The PDK used here is IHP SG13G2 with a modified .lib file: the timing, capacitance and power values were changed, while the .lef, .gds and wire RC files are unchanged. All results below are for the modified .lib, and differ from what the original PDK gives.

`config.mk`:
```
export PLATFORM = ihp-sg13g2
export DESIGN_NAME = alu_serial_sequencer
export DESIGN_NICKNAME = d
export VERILOG_FILES = /design/src/rtl/alu_serial_sequencer.sv
export SDC_FILE = /design/constraint.sdc
export NUM_CORES = 1
export LEC_CHECK = 0
export BUFFER_PORTS_ARGS = -buffer_cell sg13g2_buf_2
export CAP_MARGIN = 25
export CORE_ASPECT_RATIO = 1.5
export CORE_MARGIN = 25
export CORE_UTILIZATION = 50
export DETAILED_ROUTE_END_ITERATION = 12
export LIB_FILES = /design/modified/sg13g2_stdcell_typ_1p20V_25C.lib
export PLACE_DENSITY_LB_ADDON = 0.25
export SETUP_SLACK_MARGIN = 0.05
export SYNTH_ARGS = -nofsm -noshare
export SYNTH_HDL_FRONTEND = slang
export SYNTH_SLANG_ARGS = --single-unit
```
`constraint.sdc`:
```
create_clock -name clk -period 0.8 [get_ports clk]
set_input_delay 0.08 -clock clk [delete_from_list [all_inputs] [get_ports clk]]
set_output_delay 0.08 -clock clk [all_outputs]
set_load 0.01 [all_outputs]
```
`src/rtl/alu_serial_sequencer.sv`:
```
// Bit-serial sequencer around a 1-bit combinational ALU.
// Takes a WIDTH-bit operand pair plus a 3-bit op code in one cycle. Presents
// the operands to the ALU one bit per clock, LSB first. Reassembles the F bits
// into a WIDTH-bit result and signals completion with a one-cycle done pulse.
module alu_serial_sequencer #(
  parameter int WIDTH = 8
) (
  input  logic             clk,
  input  logic             rst,
  input  logic             start,
  input  logic             op_m,
  input  logic             op_s1,
  input  logic             op_s0,
  input  logic [WIDTH-1:0] a_in,
  input  logic [WIDTH-1:0] b_in,
  output logic             busy,
  output logic             done,
  output logic [WIDTH-1:0] result,
  output logic             alu_m,
  output logic             alu_s1,
  output logic             alu_s0,
  output logic             alu_a,
  output logic             alu_b,
  input  logic             alu_f
);

  localparam int IDX_W = $clog2(WIDTH);
  localparam logic [IDX_W-1:0] LAST = IDX_W'(WIDTH - 1);

  typedef enum logic [1:0] {
    IDLE = 2'd0,
    RUN  = 2'd1,
    DONE = 2'd2
  } state_t;

  state_t           state;
  logic [WIDTH-1:0] a_sh;
  logic [WIDTH-1:0] b_sh;
  // Only the WIDTH-1 bits captured before the final one need storing; the
  // last F bit is merged directly into result on the completion edge.
  logic [WIDTH-2:0] r_sh;
  logic [2:0]       op_reg;
  logic [IDX_W-1:0] idx;

  // Control FSM plus operand/result shift registers, all updated together
  always_ff @(posedge clk) begin
    if (rst) begin
      state  <= IDLE;
      a_sh   <= '0;
      b_sh   <= '0;
      r_sh   <= '0;
      op_reg <= '0;
      idx    <= '0;
      result <= '0;
    end else begin
      case (state)
        IDLE, DONE: begin
          if (start) begin
            a_sh   <= a_in;
            b_sh   <= b_in;
            op_reg <= {op_m, op_s1, op_s0};
            idx    <= '0;
            state  <= RUN;
          end else begin
            state  <= IDLE;
          end
        end
        RUN: begin
          r_sh <= (WIDTH-1)'({alu_f, r_sh} >> 1);
          a_sh <= a_sh >> 1;
          b_sh <= b_sh >> 1;
          idx  <= idx + 1'b1;
          if (idx == LAST) begin
            result <= {alu_f, r_sh};
            state  <= DONE;
          end
        end
        default: state <= IDLE;
      endcase
    end
  end

  assign busy = (state == RUN);
  assign done = (state == DONE);

  assign {alu_m, alu_s1, alu_s0} = op_reg;
  assign alu_a = busy & a_sh[0];
  assign alu_b = busy & b_sh[0];

endmodule
```
`ihp-sg13g2_excerpts/config.mk`:
```
# From ihp-sg13g2/config.mk (excerpt)
# A value set with ?= is a default, which the design's own settings replace.
export DONT_USE_CELLS += \
sg13g2_lgcp_1 \
sg13g2_sighold \
sg13g2_slgcp_1 \
sg13g2_dfrbp_2
export MIN_ROUTING_LAYER    ?= Metal2
export MAX_ROUTING_LAYER    ?= Metal5
```
`ihp-sg13g2_excerpts/tech.lef`:
```
# From ihp-sg13g2/lef/sg13g2_tech.lef (excerpt)
LAYER Metal1
  TYPE ROUTING ;
  DIRECTION HORIZONTAL ;
  PITCH 0.42 ;
  WIDTH 0.16 ;
END Metal1
LAYER Metal2
  TYPE ROUTING ;
  DIRECTION VERTICAL ;
  PITCH 0.48 ;
  WIDTH 0.20 ;
END Metal2
LAYER Metal3
  TYPE ROUTING ;
  DIRECTION HORIZONTAL ;
  PITCH 0.42 ;
  WIDTH 0.20 ;
END Metal3
LAYER Metal4
  TYPE ROUTING ;
  DIRECTION VERTICAL ;
  PITCH 0.48 ;
  WIDTH 0.20 ;
END Metal4
LAYER Metal5
  TYPE ROUTING ;
  DIRECTION HORIZONTAL ;
  PITCH 0.42 ;
  WIDTH 0.20 ;
END Metal5
# From ihp-sg13g2/lef/sg13g2_stdcell.lef (excerpt)
SITE CoreSite
  CLASS CORE ;
  SIZE 0.48 BY 3.78 ;
END CoreSite
```
`ihp-sg13g2_excerpts/setRC.tcl`:
```
# From ihp-sg13g2/setRC.tcl (excerpt)
# kohm/um and pF/um, for estimates until the routed wires are extracted.
set_layer_rc -layer Metal2 -resistance 2.53519E-03 -capacitance 1.69121E-04
set_layer_rc -layer Metal3 -resistance 1.54329E-03 -capacitance 1.82832E-04
set_layer_rc -layer Metal4 -resistance 6.31424E-04 -capacitance 1.66454E-04
set_layer_rc -layer Metal5 -resistance 6.84051E-04 -capacitance 8.57431E-05
set_wire_rc -signal -resistance 2.07259E-03 -capacitance 1.73072E-04
set_wire_rc -clock -resistance 2.48603E-03 -capacitance 1.44812E-04
```
`ihp-sg13g2_excerpts/modified/cells.lib`:
```
/* modified .lib (not the original values) */
/* Excerpt of the modified library that the flow read. Cells: for some kinds of gate, the type with
   the most total area after synthesis of the first run. It also covers part of the worst setup path
   after layout of the first run. Delay tables are given for some arcs of that path, cut to the rows
   and columns near its slews and loads. The other tables are samples, cut to their first index
   points. Everything else is left out. */
/* /design/modified/sg13g2_stdcell_typ_1p20V_25C.lib (modified) */
library (sg13g2_stdcell_typ_1p20V_25C) {
  delay_model : table_lookup;
  capacitive_load_unit (1,pf);
  leakage_power_unit : "1pW";
  time_unit : "1ns";
  voltage_unit : "1V";
  nom_voltage : 1.2;
  power_lut_template (POWER_7x7ds1) {
    variable_1 : input_transition_time;
    variable_2 : total_output_net_capacitance;
  }
  lu_table_template (TIMING_DELAY_7x7ds1) {
    variable_1 : input_net_transition;
    variable_2 : total_output_net_capacitance;
  }
  power_lut_template (passive_POWER_7x1ds1) {
    variable_1 : input_transition_time;
  }
  cell (sg13g2_a21oi_1) {
    area : 9.072;
    cell_leakage_power : 83.5682;
    pin (Y) {
      direction : "output";
      function : "!((A1*A2)+B1)";
      timing () {
        related_pin : "A2";
        timing_sense : negative_unate;
        timing_type : combinational;
        cell_rise (TIMING_DELAY_7x7ds1) {
          index_1 ("0.0966, 0.174, 0.3294");
          index_2 ("0.001, 0.0234");
          values ( \
            "0.0872807, 0.230619", \
            "0.105143, 0.25985", \
            "0.128478, 0.311385" \
          );
        }
      }
    }
    pin (A1) {
      direction : "input";
      capacitance : 0.00364684;
    }
    pin (A2) {
      direction : "input";
      capacitance : 0.00368988;
    }
    pin (B1) {
      direction : "input";
      capacitance : 0.00348273;
    }
  }
  cell (sg13g2_and2_1) {
    area : 9.072;
    cell_leakage_power : 88.0704;
    pin (X) {
      direction : "output";
      function : "(A*B)";
      timing () {
        related_pin : "A";
        timing_sense : positive_unate;
        timing_type : combinational;
        cell_rise (TIMING_DELAY_7x7ds1) {
          index_1 ("0.0186, 0.0966");
          index_2 ("0.001, 0.0234, 0.039");
          values ( \
            "0.0769051, 0.156695, 0.207391", \
            "0.114245, 0.195164, 0.245772" \
          );
        }
      }
    }
    pin (A) {
      direction : "input";
      capacitance : 0.00241543;
    }
    pin (B) {
      direction : "input";
      capacitance : 0.00240931;
    }
  }
  cell (sg13g2_buf_8) {
    area : 23.5872;
    cell_leakage_power : 394.833;
    pin (X) {
      direction : "output";
      function : "A";
      timing () {
        related_pin : "A";
        timing_sense : positive_unate;
        timing_type : combinational;
        cell_rise (TIMING_DELAY_7x7ds1) {
          index_1 ("0.0186, 0.0966");
          index_2 ("0.001, 0.1872");
          values ( \
            "0.0586639, 0.135147", \
            "0.0983624, 0.17608" \
          );
        }
      }
    }
    pin (A) {
      direction : "input";
      capacitance : 0.00762354;
    }
  }
  cell (sg13g2_dfrbpq_1) {
    area : 48.9888;
    cell_leakage_power : 326.73;
    pin (Q) {
      direction : "output";
      function : "IQ";
    }
    pin (CLK) {
      direction : "input";
      capacitance : 0.00246502;
      internal_power () {
        rise_power (passive_POWER_7x1ds1) {
          index_1 ("0.0186, 0.0966");
          values ( \
            "0.0109363, 0.0105539" \
          );
        }
      }
    }
    pin (D) {
      direction : "input";
      capacitance : 0.00126346;
    }
    pin (RESET_B) {
      direction : "input";
      capacitance : 0.00452713;
    }
    ff (IQ,IQN) {
      clear : "RESET_B'";
      clocked_on : "CLK";
      next_state : "D";
    }
  }
  cell (sg13g2_dfrbpq_2) {
    area : 50.8032;
    pin (Q) {
      direction : "output";
      function : "IQ";
      timing () {
        related_pin : "CLK";
        timing_sense : non_unate;
        timing_type : rising_edge;
        cell_fall (TIMING_DELAY_7x7ds1) {
          index_1 ("0.0186, 0.0966, 0.174");
          index_2 ("0.001, 0.0468");
          values ( \
            "0.118425, 0.16271", \
            "0.145105, 0.189339", \
            "0.163078, 0.207309" \
          );
        }
      }
    }
    pin (CLK) {
      direction : "input";
      capacitance : 0.00247336;
    }
    pin (D) {
      direction : "input";
      capacitance : 0.00126672;
    }
    pin (RESET_B) {
      direction : "input";
      capacitance : 0.00456634;
    }
    ff (IQ,IQN) {
      clear : "RESET_B'";
      clocked_on : "CLK";
      next_state : "D";
    }
  }
  cell (sg13g2_inv_8) {
    area : 18.144;
    cell_leakage_power : 297.244;
    pin (Y) {
      direction : "output";
      function : "!(A)";
      timing () {
        related_pin : "A";
        timing_sense : negative_unate;
        timing_type : combinational;
        cell_rise (TIMING_DELAY_7x7ds1) {
          index_1 ("0.0966, 0.174");
          index_2 ("0.001, 0.1872");
          values ( \
            "0.0201332, 0.0851", \
            "0.0245242, 0.107644" \
          );
        }
      }
    }
    pin (A) {
      direction : "input";
      capacitance : 0.0276144;
    }
  }
  cell (sg13g2_mux2_1) {
    area : 18.144;
    cell_leakage_power : 167.511;
    pin (X) {
      direction : "output";
      function : "(!S*A0)+(S*A1)";
      timing () {
        related_pin : "A0";
        timing_sense : positive_unate;
        timing_type : combinational;
        cell_rise (TIMING_DELAY_7x7ds1) {
          index_1 ("0.0186, 0.0966, 0.174");
          index_2 ("0.001, 0.0234");
          values ( \
            "0.06221, 0.117818", \
            "0.0901744, 0.146045", \
            "0.109204, 0.165778" \
          );
        }
      }
      internal_power () {
        related_pin : "S";
        rise_power (POWER_7x7ds1) {
          index_1 ("0.0186, 0.0966");
          index_2 ("0.001, 0.0234, 0.039");
          values ( \
            "0.011346, 0.0118217, 0.0118561", \
            "0.0112318, 0.0116834, 0.0117564" \
          );
        }
      }
    }
    pin (A0) {
      direction : "input";
      capacitance : 0.00339227;
    }
    pin (A1) {
      direction : "input";
      capacitance : 0.00351922;
    }
    pin (S) {
      direction : "input";
      capacitance : 0.00616138;
    }
  }
  cell (sg13g2_nand2_1) {
    area : 7.2576;
    cell_leakage_power : 71.4961;
    pin (Y) {
      direction : "output";
      function : "!(A*B)";
    }
    pin (A) {
      direction : "input";
      capacitance : 0.00253962;
    }
    pin (B) {
      direction : "input";
      capacitance : 0.00262075;
    }
  }
  cell (sg13g2_nand4_1) {
    area : 10.8864;
    pin (Y) {
      direction : "output";
      function : "!(A*B*C*D)";
      timing () {
        related_pin : "D";
        timing_sense : negative_unate;
        timing_type : combinational;
        cell_fall (TIMING_DELAY_7x7ds1) {
          index_1 ("0.0186, 0.0966");
          index_2 ("0.001, 0.0234");
          values ( \
            "0.0937406, 0.294806", \
            "0.122937, 0.327683" \
          );
        }
      }
    }
    pin (A) {
      direction : "input";
      capacitance : 0.00252651;
    }
    pin (B) {
      direction : "input";
      capacitance : 0.0026491;
    }
    pin (C) {
      direction : "input";
      capacitance : 0.00266558;
    }
    pin (D) {
      direction : "input";
      capacitance : 0.00263942;
    }
  }
  cell (sg13g2_nor2_1) {
    area : 7.2576;
    cell_leakage_power : 68.8265;
    pin (Y) {
      direction : "output";
      function : "!(A+B)";
      timing () {
        related_pin : "A";
        timing_sense : negative_unate;
        timing_type : combinational;
        cell_rise (TIMING_DELAY_7x7ds1) {
          index_1 ("0.0186, 0.0966");
          index_2 ("0.001, 0.0234");
          values ( \
            "0.0268467, 0.110667", \
            "0.0419908, 0.130586" \
          );
        }
      }
      internal_power () {
        related_pin : "B";
        rise_power (POWER_7x7ds1) {
          index_1 ("0.0186, 0.0966");
          index_2 ("0.001, 0.0234, 0.039");
          values ( \
            "0.00173909, 0.00206437, 0.00206633", \
            "0.00167415, 0.00186717, 0.00189482" \
          );
        }
      }
    }
    pin (A) {
      direction : "input";
      capacitance : 0.00346638;
    }
    pin (B) {
      direction : "input";
      capacitance : 0.00332773;
    }
  }
  cell (sg13g2_o21ai_1) {
    area : 9.072;
    cell_leakage_power : 70.9184;
    pin (Y) {
      direction : "output";
      function : "!((A1+A2)*B1)";
      timing () {
        related_pin : "A1";
        timing_sense : negative_unate;
        timing_type : combinational;
        cell_rise (TIMING_DELAY_7x7ds1) {
          index_1 ("0.0186, 0.0966, 0.174");
          index_2 ("0.001, 0.0234, 0.039");
          values ( \
            "0.046789, 0.156539, 0.231689", \
            "0.0667438, 0.179222, 0.25457", \
            "0.0797188, 0.198635, 0.274259" \
          );
        }
      }
    }
    pin (A1) {
      direction : "input";
      capacitance : 0.00397843;
    }
    pin (A2) {
      direction : "input";
      capacitance : 0.00394191;
    }
    pin (B1) {
      direction : "input";
      capacitance : 0.00378736;
    }
  }
  cell (sg13g2_or2_1) {
    area : 9.072;
    cell_leakage_power : 59.7454;
    pin (X) {
      direction : "output";
      function : "(A+B)";
      timing () {
        related_pin : "A";
        timing_sense : positive_unate;
        timing_type : combinational;
        cell_rise (TIMING_DELAY_7x7ds1) {
          index_1 ("0.0186, 0.0966");
          index_2 ("0.001, 0.0234, 0.039");
          values ( \
            "0.035511, 0.0770748, 0.104438", \
            "0.0589242, 0.100818, 0.128214" \
          );
        }
      }
    }
    pin (A) {
      direction : "input";
      capacitance : 0.00207375;
    }
    pin (B) {
      direction : "input";
      capacitance : 0.00192958;
    }
  }
  cell (sg13g2_tiehi) {
    area : 7.2576;
    cell_leakage_power : 36.001;
    pin (L_HI) {
      direction : "output";
      function : "1";
    }
  }
}
```
# results with the modified .lib
[Cells and area after synthesis of the first run, for the excerpt's cell types]
Cells by type
  dfrbpq_1: number 39, total area 1910.6 um^2
  mux2_1: number 14, total area 254.0 um^2
  nor2_1: number 34, total area 246.8 um^2
  nand2_1: number 25, total area 181.4 um^2
  buf_8: number 7, total area 165.1 um^2
  a21oi_1: number 15, total area 136.1 um^2
  and2_1: number 2, total area 18.1 um^2
  inv_8: number 1, total area 18.1 um^2
  o21ai_1: number 2, total area 18.1 um^2
  nand4_1: number 1, total area 10.9 um^2
  or2_1: number 1, total area 9.1 um^2
  tiehi: number 1, total area 7.3 um^2
  types not in the excerpt (14): number 49, total area 515.2 um^2
  all cells: number 191, total area 3490.8 um^2

[Cell delays on the worst setup path of the routed design of the first run]
Loads are pin plus wire capacitance. Wire resistance can move a delay away from a plain table lookup.
Launch
  path type: reg-to-reg
  launch clock arrival: 0.2262 ns
Arcs
  dfrbpq_2: arc CLK to Q, edges rise to fall, input wire delay 0.0000 ns, slew at the input 0.0404 ns, fanout 2, load capacitance 0.0096 pF, arc delay 0.1342 ns, output arrival 0.3603 ns
  nand2b_2: arc A_N to Y, edges fall to fall, input wire delay 0.0001 ns, slew at the input 0.0203 ns, fanout 2, load capacitance 0.0348 pF, arc delay 0.1823 ns, output arrival 0.5428 ns
  inv_8: arc A to Y, edges fall to rise, input wire delay 0.0007 ns, slew at the input 0.1343 ns, fanout 4, load capacitance 0.0421 pF, arc delay 0.0383 ns, output arrival 0.5818 ns
  buf_1: arc A to X, edges rise to rise, input wire delay 0.0003 ns, slew at the input 0.0308 ns, fanout 1, load capacitance 0.0105 pF, arc delay 0.0870 ns, output arrival 0.6690 ns
  buf_8: arc A to X, edges rise to rise, input wire delay 0.0002 ns, slew at the input 0.0540 ns, fanout 1, load capacitance 0.0152 pF, arc delay 0.0825 ns, output arrival 0.7517 ns
  buf_8: arc A to X, edges rise to rise, input wire delay 0.0004 ns, slew at the input 0.0237 ns, fanout 3, load capacitance 0.0182 pF, arc delay 0.0683 ns, output arrival 0.8204 ns
  nand4_1: arc D to Y, edges rise to fall, input wire delay 0.0002 ns, slew at the input 0.0236 ns, fanout 1, load capacitance 0.0068 pF, arc delay 0.1480 ns, output arrival 0.9686 ns
  a21oi_1: arc A2 to Y, edges fall to rise, input wire delay 0.0001 ns, slew at the input 0.1290 ns, fanout 1, load capacitance 0.0028 pF, arc delay 0.1066 ns, output arrival 1.0753 ns
At the end point
  arrival time: 1.0753 ns
  data required time: 0.9369 ns
  setup slack: -0.1384 ns

# results with the modified .lib
==> reports/qor.txt, run 1 <==
Share of cells above drive strength 1: 0.290
Crit path DAT: 1.08 ns
Placed cells: 275
Worst-margin pin slew: 0.202 ns
Int Pwr: 0.00368 W
GRT overflow: 0
Reg2reg setup slack: -0.14 ns
Tapcell count: 0
DR WL Metal3: 2350 um
Initial Util: 0.525
GRT Overall Usage: 0.0502
Hold Startpoint: op_s1
Gpl congestion: 0.487
# fillers: 323
First-pass GRT wire length: 9940 um
Critical Path Start: state[1]
Flop and latch count out of synthesis: 39
Hold Path Class: in2reg
Logic pwr share: 0.128
Setup TNS Final: -1.73 ns
Skew final: 0.00182 ns
Part of the Yosys area used for sequential elements: 0.547
Minimum clock period: 0.938 ns
Reg area: 1910 sq um
Synth unique cells: 26
Outcome: complete, but fails checks
Non-filler instance count after layout: 297
Die area: 18000 sq um
Clk pwr share: 0.232
Post-Place Worst Slack: -0.0467 ns
Mapped Avg Cell Area: 18.3 sq um
Syn-to-layout area delta: 30.6%
Final setup fails: 32
Final ANT Viol Nets: 0
Largest net degree at the start of global routing: 9
Failing checks: negative setup slack
Setup CP Type: reg2reg
# IOs: 38
DIE WIDTH: 118 um
Routed length per instance: 21.0 um
CTS tree: built
Most frequent cells in the layout: buf_2, tiehi, dfrbpq_1
Slew headroom: 0.920
Tcrit/Tclk final: 1.17
Vias per cell: 5.03
Max Cap Viol: 0
Final core utilization: 0.685
Flop pwr share: 0.640
VDD IR-drop max: 9620 uV
Residual DRC count: 0
Buffers on Ports: 37
Net load switching power: 0.000632 W
Initial antenna violation count: 0
Mapped cell area: 3490 sq um
Yosys warns: 1
Routed length on Metal4: 101 um
Skew-Pair Late Insertion Delay: 0.23 ns
Root Driver: buf_4
Leading cell type in the layout, fill and taps excluded: buf_2
DR vias: 1493
Pre-Repair DR Iteration Count: 4
Multi-input logic area: 1330 sq um
Clock Sinks: 39
# diodes: 0
Cell Pwr Density: 946 nW/um^2
Setup WS post-layout: -0.138 ns
Startpoint types: register
Final nets: 321
Starting DRC count in detailed routing: 71
Static Leak: 102 nW
Max Fclk: 1070 MHz
Worst R2R Start: state[1]
Die H: 152 um
Worst Path Max Fanout: 4
Core area: 6650 sq um
Fin. Hold Viols: 0
Max-fanout violation count: 0
RSZ-0062 raised after global routing: yes
Max-slew violations: 0
Dpl hpwl: 4690 um
CP Capture Type: register
Clock buffer depth: 2
H-tree depth: 3
# rows: 26
Clk slew on worst S/H paths: 0.04 ns
TritonCTS Buffers: 9
Routed Metal2 length: 3800 um
CP required: 0.94 ns
Vias in the first global route: 1526
Regs by FF count: a_sh: 8 flops, b_sh: 8 flops, result: 8 flops
Syn Inst Count: 191
Sw Share: 0.146
Final WL: 6250 um
## worst paths after layout
path               end  cells after the start
max             idx[2]                      7
min          op_reg[1]                      3
max reg2reg     idx[2]                      7
min reg2reg    b_sh[4]                      2
## critical path, stage by stage (launching register included)
cell and delay, ns:
dfrbpq_2 0.13, nand2b_2 0.18, inv_8 0.04, buf_1 0.09, buf_8 0.08, buf_8 0.07, nand4_1 0.15, a21oi_1 0.11
## synth_stat cells
library cell	n	share of area
a21oi_1	15	0.039
a21oi_2	8	0.033
a22oi_1	2	0.0062
and2_1	2	0.0052
buf_1	3	0.0062
buf_2	2	0.0052
buf_4	1	0.0042
buf_8	7	0.047
dfrbpq_1	39	0.55
inv_1	1	0.0016
inv_8	1	0.0052
mux2_1	14	0.073
nand2_1	25	0.052
nand2_2	8	0.025
nand2b_1	3	0.0078
nand2b_2	1	0.0042
nand3_1	1	0.0026
nand3b_1	1	0.0036
nand4_1	1	0.0031
nor2_1	34	0.071
nor2_2	2	0.0062
nor2b_1	2	0.0052
nor3_1	14	0.036
o21ai_1	2	0.0052
or2_1	1	0.0026
tiehi	1	0.0021
## routing by layer
layer | up-vias | global-route usage | share of wire
Metal2 | 634 | 0.142 | 0.61
Metal3 | 20 | 0.0673 | 0.38
Metal1 | 839 | - | -
Metal4 | 0 | 0 | 0.016
Metal5 | - | 0 | 0
## repair_timing
item,in CTS,in global routing
endpoints found under the setup margin,29,38
pin swaps,0,3
gates resized for setup,9,9
hold buffers,0,1
setup buffers,8,3
endpoints found under the hold margin,0,1
## final cells by class
cell class / count / area share
flip-flops and latches: 39 / 0.419
multi-input cells: 136 / 0.292
repair buffers: 71 / 0.191
tie cells: 39 / 0.0621
clock buffers: 10 / 0.0306
inverters: 2 / 0.00517
## power by group through the flow
stage	logic, W	clock network [W]	registers (W)
2_1_floorplan	0.000320	0	0.00278
6_report	0.000550	0.00100	0.00276
5_1_grt	0.000600	0.00111	0.00276
3_5_place_dp	0.000436	0	0.00279
4_1_cts	0.000488	0.00103	0.00276
3_3_place_gp	0.000428	0	0.00279
## cell families (layout without fill, tap and decap cells)
| family | Yosys count | in the layout | synth area share |
|---|---|---|---|
| compound gates | 27 | 27 | 0.0837 |
| buf+inv | 15 | 83 | 0.0696 |
| flops | 39 | 39 | 0.547 |
| mux | 14 | 14 | 0.0728 |
| other cells | 1 | 39 | 0.00208 |
| simple gates | 95 | 95 | 0.225 |
## stage by stage
| step | cell area [sq um] | power (W) | hold slack [ns] |
|---|---|---|---|
| after floorplan | 3770 | 0.00310 | 0.182 |
| after global placement | 4170 | 0.00322 | 0.202 |
| after detailed placement | 4170 | 0.00323 | 0.204 |
| after CTS | 4430 | 0.00428 | 0.0150 |
| after global routing | 4560 | 0.00448 | 0.0103 |
| final | 4560 | 0.00431 | 0.0223 |
Power figures use the tool's default switching activity.
==> run 2: changes to the inputs <==
GPL_ROUTABILITY_DRIVEN = 0   (was unset)
SETUP_SLACK_MARGIN = unset   (was 0.05)
# results with the modified .lib
==> run 2 against run 1 <==
  * The flow still finishes with violations (negative setup slack)
  * Clock-buffer cell count is the same
  * Hold slack hardly changed
  * Critical path depth decreased by 2
  * Sequential share of layout area up 0.51 points
  * Clock skew about the same
  * Register-to-register slack improved by 0.04 ns
  * Highest routed layer unchanged
==> reports/qor.txt, run 2 (synthesis gave the netlist of run 1 again) <==
H-tree depth: 3 (unchanged)
Initial antenna violation count: 0 (unchanged)
Root Driver: buf_4 (unchanged)
Tot Pwr: 0.00429 W (was 0.00431 W)
Crit path DAT: 0.83 ns (was 1.08 ns)
Setup WS post-layout: -0.110 ns (was -0.138 ns)
Residual DRC count: 0 (unchanged)
Pre-Repair DR Iteration Count: 4 (unchanged)
Max Fclk: 1100 MHz (was 1070 MHz)
Minimum clock period: 0.910 ns (was 0.938 ns)
Die H: 152 um (unchanged)
Cell Pwr Density: 951 nW/um^2 (was 946 nW/um^2)
# rows: 26 (unchanged)
Tcrit/Tclk final: 1.14 (was 1.17)
CP required: 0.72 ns (was 0.94 ns)
Clk slew on worst S/H paths: 0.04 ns (about the same)
Final ANT Viol Nets: 0 (unchanged)
Routed length on Metal4: 39 um (was 101 um)
VDD IR-drop max: 9620 uV (about the same)
Buffers on Ports: 37 (unchanged)
Starting DRC count in detailed routing: 57 (was 71)
Largest net degree at the start of global routing: 9 (unchanged)
Final setup fails: 30 (was 32)
DR vias: 1445 (was 1493)
# fillers: 328 (was 323)
Routed length per instance: 20.7 um (was 21.0 um)
Post-Place Worst Slack: -0.0467 ns (unchanged)
Vias in the first global route: 1525 (was 1526)
DP Area: 4170 sq um (unchanged)
GRT overflow: 0 (unchanged)
CTS tree: built (unchanged)
Initial Util: 0.525 (unchanged)
Skew final: 0.00184 ns (was 0.00182 ns)
Vias per cell: 4.91 (was 5.03)
DIE WIDTH: 118 um (unchanged)
Syn-to-layout area delta: 29.1% (was 30.6%)
Failing checks: negative setup slack (unchanged)
Final nets: 318 (was 321)
Worst r2r path cells: 6 (was 7)
# diodes: 0 (unchanged)
Startpoint types: register (unchanged)
Max-slew violations: 0 (unchanged)
RSZ-0062 raised after global routing: yes (unchanged)
Hold Path Class: in2reg (unchanged)
Tapcell count: 0 (unchanged)
GRT Overall Usage: 0.0496 (was 0.0502)
Most frequent cells in the layout: buf_2, tiehi, dfrbpq_1 (unchanged)
DR WL Metal3: 2300 um (was 2350 um)
Worst Path Max Fanout: 7 (was 4)
TritonCTS Buffers: 9 (unchanged)
CP Capture Type: output pin (was register)
Static Leak: 103 nW (was 102 nW)
Outcome: complete, but fails checks (unchanged)
Hold depth: 3 (unchanged)
Share of cells above drive strength 1: 0.286 (was 0.290)
Skew-Pair Late Insertion Delay: 0.23 ns (about the same)
Clock buffer depth: 2 (unchanged)
Design area: 4510 sq um (was 4560 sq um)
Leading cell type in the layout, fill and taps excluded: buf_2 (unchanged)
Final core utilization: 0.677 (was 0.685)
Core area: 6650 sq um (unchanged)
First-pass GRT wire length: 9840 um (was 9940 um)
Clock Sinks: 39 (unchanged)
Fin. Hold Viols: 0 (unchanged)
Dpl hpwl: 4690 um (unchanged)
Routed Metal2 length: 3750 um (was 3800 um)
Die area: 18000 sq um (unchanged)
Regs by FF count: a_sh: 8 flops, b_sh: 8 flops, result: 8 flops (unchanged)
Setup CP Type: reg2out (was reg2reg)
Max Cap Viol: 0 (unchanged)
Worst-margin pin slew: 0.159 ns (was 0.202 ns)
# IOs: 38 (unchanged)
Slew headroom: 0.937 (was 0.920)
Final WL: 6080 um (was 6250 um)
Max-fanout violation count: 0 (unchanged)
-- run 2: cell count changes in the layout (fill, tap and decap cells not counted), sizes merged --
cell / change
buf: -3
-- run 2: worst paths after layout --
| check | from | end | slack, ns |
|---|---|---|---|
| setup / recovery | state[1] | busy | -0.11 |
| hold reg to reg | a_sh[4] | a_sh[3] | 0.21 |
| setup reg to reg | state[1] | idx[2] | -0.10 |
| hold / removal | op_s1 | op_reg[1] | 0.02 |
-- run 2: worst max-delay path, stage by stage (launching register included) --
cell and delay [ns]:
dfrbpq_2 0.13, nand2b_2 0.18, inv_8 0.04, buf_2 0.09
buf_16 0.08, buf_8 0.07
-- run 2: through the flow --
step	cells	TNS (ns)	hold slack [ns]
floorplan	229	0	0.182
global placement	275	0	0.202
detailed placement	275	-0.303	0.204
CTS	293	-1.23	0.0150
global route	294	-3.23	0.0103
finish	294	-1.43	0.0224
-- run 2: layer usage --
metal | global-route usage | up-vias | part of all wire
Metal4 | 0 | 0 | 0.0064
Metal2 | 0.139 | 602 | 0.62
Metal1 | - | 833 | -
Metal3 | 0.0673 | 10 | 0.38
Metal5 | 0 | - | 0
-- run 2: cell type report --
cell class	count	area, sq um	share of cell area
flip-flops and latches	39	1910	0.424
tie cells	39	283	0.0628
inverters	2	23.6	0.00524
repair buffers	68	816	0.181
multi-input cells	136	1330	0.295
clock buffers	10	140	0.0310
-- run 2: timing repair --
action | in CTS | in global routing
setup buffers | 8 | 1
hold buffers | 0 | 1
gates resized for setup | 7 | 7
endpoints found under the hold margin | 0 | 1
endpoints found under the setup margin | 12 | 36
-- run 2: power breakdown --
part / switching (W) / internal (W)
registers: 0.0000367 / 0.00272
clock network: 0.000381 / 0.000621
logic: 0.000208 / 0.000314
total: 0.000626 / 0.00366
==> run 3: changes to the inputs <==
ABC_AREA = 1   (was unset)
# results with the modified .lib
==> run 3 against run 2 <==
  * The run now ends clean
  * Clock skew rose by 0.0060 ns
  * Non-clock buffer count rose by 7
  * Critical path depth rose by 1
  * Register-to-register slack improved by 0.15 ns
  * Synthesized cell count rose by 8.9%
  * Via count rose by 10%
  * Critical path type unchanged
  * Highest routed layer unchanged
==> reports/qor.txt, run 3 <==
Vias in the first global route: 1727 (was 1525)
Max Cap Viol: 0 (unchanged)
Minimum clock period: 0.777 ns (was 0.910 ns)
Static Leak: 95.2 nW (was 103 nW)
DR WL Metal3: 2510 um (was 2300 um)
Yosys warns: 1 (unchanged)
Max Fclk: 1290 MHz (was 1100 MHz)
Regs by FF count: a_sh: 8 flops, b_sh: 8 flops, result: 8 flops (unchanged)
Clk slew on worst S/H paths: 0.05 ns (was 0.04 ns)
Die area: 17800 sq um (was 18000 sq um)
Max-slew violations: 0 (unchanged)
Final WL: 6290 um (was 6080 um)
# IOs: 38 (unchanged)
Hold Startpoint: b_in[3] (was op_s1)
GRT overflow: 0 (unchanged)
Dominant cells by area after synthesis: dfrbpq_1, nor2_1, nor3_1, nor4_2, nor2b_1 (was dfrbpq_1, mux2_1, nor2_1, nand2_1, buf_8)
Root Driver: buf_4 (unchanged)
Syn-to-layout area delta: 32.4% (was 29.1%)
Hold Path Class: in2reg (unchanged)
Count leader, synth: nor2_1 (was dfrbpq_1)
Starting DRC count in detailed routing: 88 (was 57)
Initial antenna violation count: 0 (unchanged)
Leading cell type in the layout, fill and taps excluded: nor2_1 (was buf_2)
Final ANT Viol Nets: 0 (unchanged)
Routed length on Metal4: 116 um (was 39 um)
Synth area leader: dfrbpq_1 (unchanged)
Crit path DAT: 0.70 ns (was 0.83 ns)
Pre-Repair DR Iteration Count: 4 (unchanged)
Clock buffer depth: 2 (unchanged)
Yosys top cell area share: 0.558 (was 0.547)
Routed length per instance: 19.6 um (was 20.7 um)
Skew-Pair Late Insertion Delay: 0.23 ns (about the same)
Hold Path End: b_sh[3] (was op_reg[1])
Primary FF master, synth: dfrbpq_1 (unchanged)
Outcome: completed (was complete, but fails checks)
Most frequent cells in the layout: nor2_1, buf_2, tiehi (was buf_2, tiehi, dfrbpq_1)
Slew headroom: 0.923 (was 0.937)
Tapcell count: 0 (unchanged)
Hold WS: 0.0319 ns (was 0.0224 ns)
TritonCTS Buffers: 9 (unchanged)
Design area: 4530 sq um (was 4510 sq um)
Residual DRC count: 0 (unchanged)
Buffers on Ports: 37 (unchanged)
Part of the Yosys area used for sequential elements: 0.558 (was 0.547)
Syn Inst Count: 208 (was 191)
Startpoint types: register (unchanged)
Critical Path Start: state[0] (was state[1])
DR vias: 1593 (was 1445)
Reg area: 1910 sq um (unchanged)
DP Area: 4070 sq um (was 4170 sq um)
# rows: 26 (unchanged)
Cell Pwr Density: 960 nW/um^2 (was 951 nW/um^2)
# fillers: 339 (was 328)
Routed Metal2 length: 3660 um (was 3750 um)
Tcrit/Tclk final: 0.971 (was 1.14)
Dpl hpwl: 4710 um (was 4690 um)
Setup CP Type: reg2out (unchanged)
Initial Util: 0.522 (was 0.525)
VDD IR-drop max: 15300 uV (was 9620 uV)
Max-fanout violation count: 0 (unchanged)
Die H: 151 um (was 152 um)
CP cell instances: inv_2, nor2_2, inv_4, buf_8, nor2b_2, buf_2 (was nand2b_2, inv_8, buf_2, buf_16, buf_8)
Slowest cell delay on critical path: 0.14 ns (was 0.18 ns)
RSZ-0062 raised after global routing: yes (unchanged)
Largest net degree at the start of global routing: 9 (unchanged)
Worst R2R Start: state[0] (was state[1])
Post-Place Worst Slack: 0.0795 ns (was -0.0467 ns)
Post-synth top cells: nor2_1, dfrbpq_1, nor3_1 (was dfrbpq_1, nor2_1, nand2_1)
Final setup fails: 0 (was 30)
Crit path max-delay cell type: dfrbpq_2 (was nand2b_2)
H-tree depth: 3 (unchanged)
Hold depth: 3 (unchanged)
Skew final: 0.00789 ns (was 0.00184 ns)
Worst-margin pin slew: 0.192 ns (was 0.159 ns)
Fin. Hold Viols: 0 (unchanged)
CP required: 0.72 ns (about the same)
Worst Path Max Fanout: 7 (unchanged)
Mapped Avg Cell Area: 16.5 sq um (was 18.3 sq um)
Worst r2r path cells: 7 (was 6)
Synth unique cells: 18 (was 26)
Flop and latch count out of synthesis: 39 (unchanged)
DIE WIDTH: 118 um (about the same)
Clock Sinks: 39 (unchanged)
Multi-input logic area: 1310 sq um (was 1330 sq um)
CTS tree: built (unchanged)
Setup TNS Final: 0 ns (was -1.43 ns)
Vias per cell: 4.96 (was 4.91)
Share of cells above drive strength 1: 0.252 (was 0.286)
CP Capture Type: output pin (unchanged)
Final nets: 345 (was 318)
Core area: 6560 sq um (was 6650 sq um)
R2r endpoint: result[4] (was idx[2])
GRT Overall Usage: 0.0514 (was 0.0496)
Mapped cell area: 3430 sq um (was 3490 sq um)
Setup WS post-layout: 0.0230 ns (was -0.110 ns)
Reg2reg setup slack: 0.05 ns (was -0.10 ns)
# diodes: 0 (unchanged)
First-pass GRT wire length: 10200 um (was 9840 um)
## run 3: area by class of cell
cell class / count / area share
sequential: 39 / 0.422
tie: 39 / 0.0624
multi-input combinational: 145 / 0.289
clock buffer: 10 / 0.0308
inverter: 13 / 0.0184
timing repair buffer: 75 / 0.178
## run 3: report_power, final
| part | total [W] | switching, W | internal (W) |
|---|---|---|---|
| sequential | 0.00281 | 0.0000482 | 0.00277 |
| clock | 0.00101 | 0.000392 | 0.000622 |
| combinational | 0.000524 | 0.000254 | 0.000271 |
## run 3: logic make-up (layout without fill, tap and decap cells)
kind of cell    after synthesis  after routing  share of synthesized area
buf+inv                      23             98                     0.0588
flops                        39             39                      0.558
compound gates                4              4                     0.0106
other cells                   1             39                    0.00212
simple gates                141            141                      0.371
## run 3: what timing repair did
item                       in CTS  in global routing
hold endpoints to repair        6                  0
cloned                          0                  0
setup endpoints to repair       3                 20
hold buffers                    5                  0
gates resized for setup         7                 10
setup buffers                   4                 11
pin swaps                       1                  3
## run 3: through the flow
stage,total power (W),util,cells
final,0.00435,0.691,321
after global routing,0.00452,0.691,321
after CTS,0.00432,0.665,311
after detailed placement,0.00325,0.621,292
after global placement,0.00325,0.621,292
after floorplan,0.00312,-,246
## run 3: metal layers
metal,part of all wire,up-vias,track usage
Metal4,0.018,0,0
Metal2,0.58,673,0.141
Metal5,0,-,0
Metal3,0.40,25,0.0721
Metal1,-,895,-
## run 3: critical path: cells and delay by family, from the launching register on
kind | cells | cell delay [ns]
buffers and inverters | 4 | 0.22
DFF | 1 | 0.14
and+or+nand+nor | 2 | 0.10
## run 3: how the worst max path moves through the flow
| stage | endpoint | slack (ns) |
|---|---|---|
| after floorplan | a_sh[6] | 0.18 |
| after global placement | b_sh[5] | 0.10 |
| final | alu_a | 0.02 |
| after detailed placement | b_sh[4] | 0.08 |
| after global routing | alu_a | -0.04 |
| after CTS | busy | -0.002 |
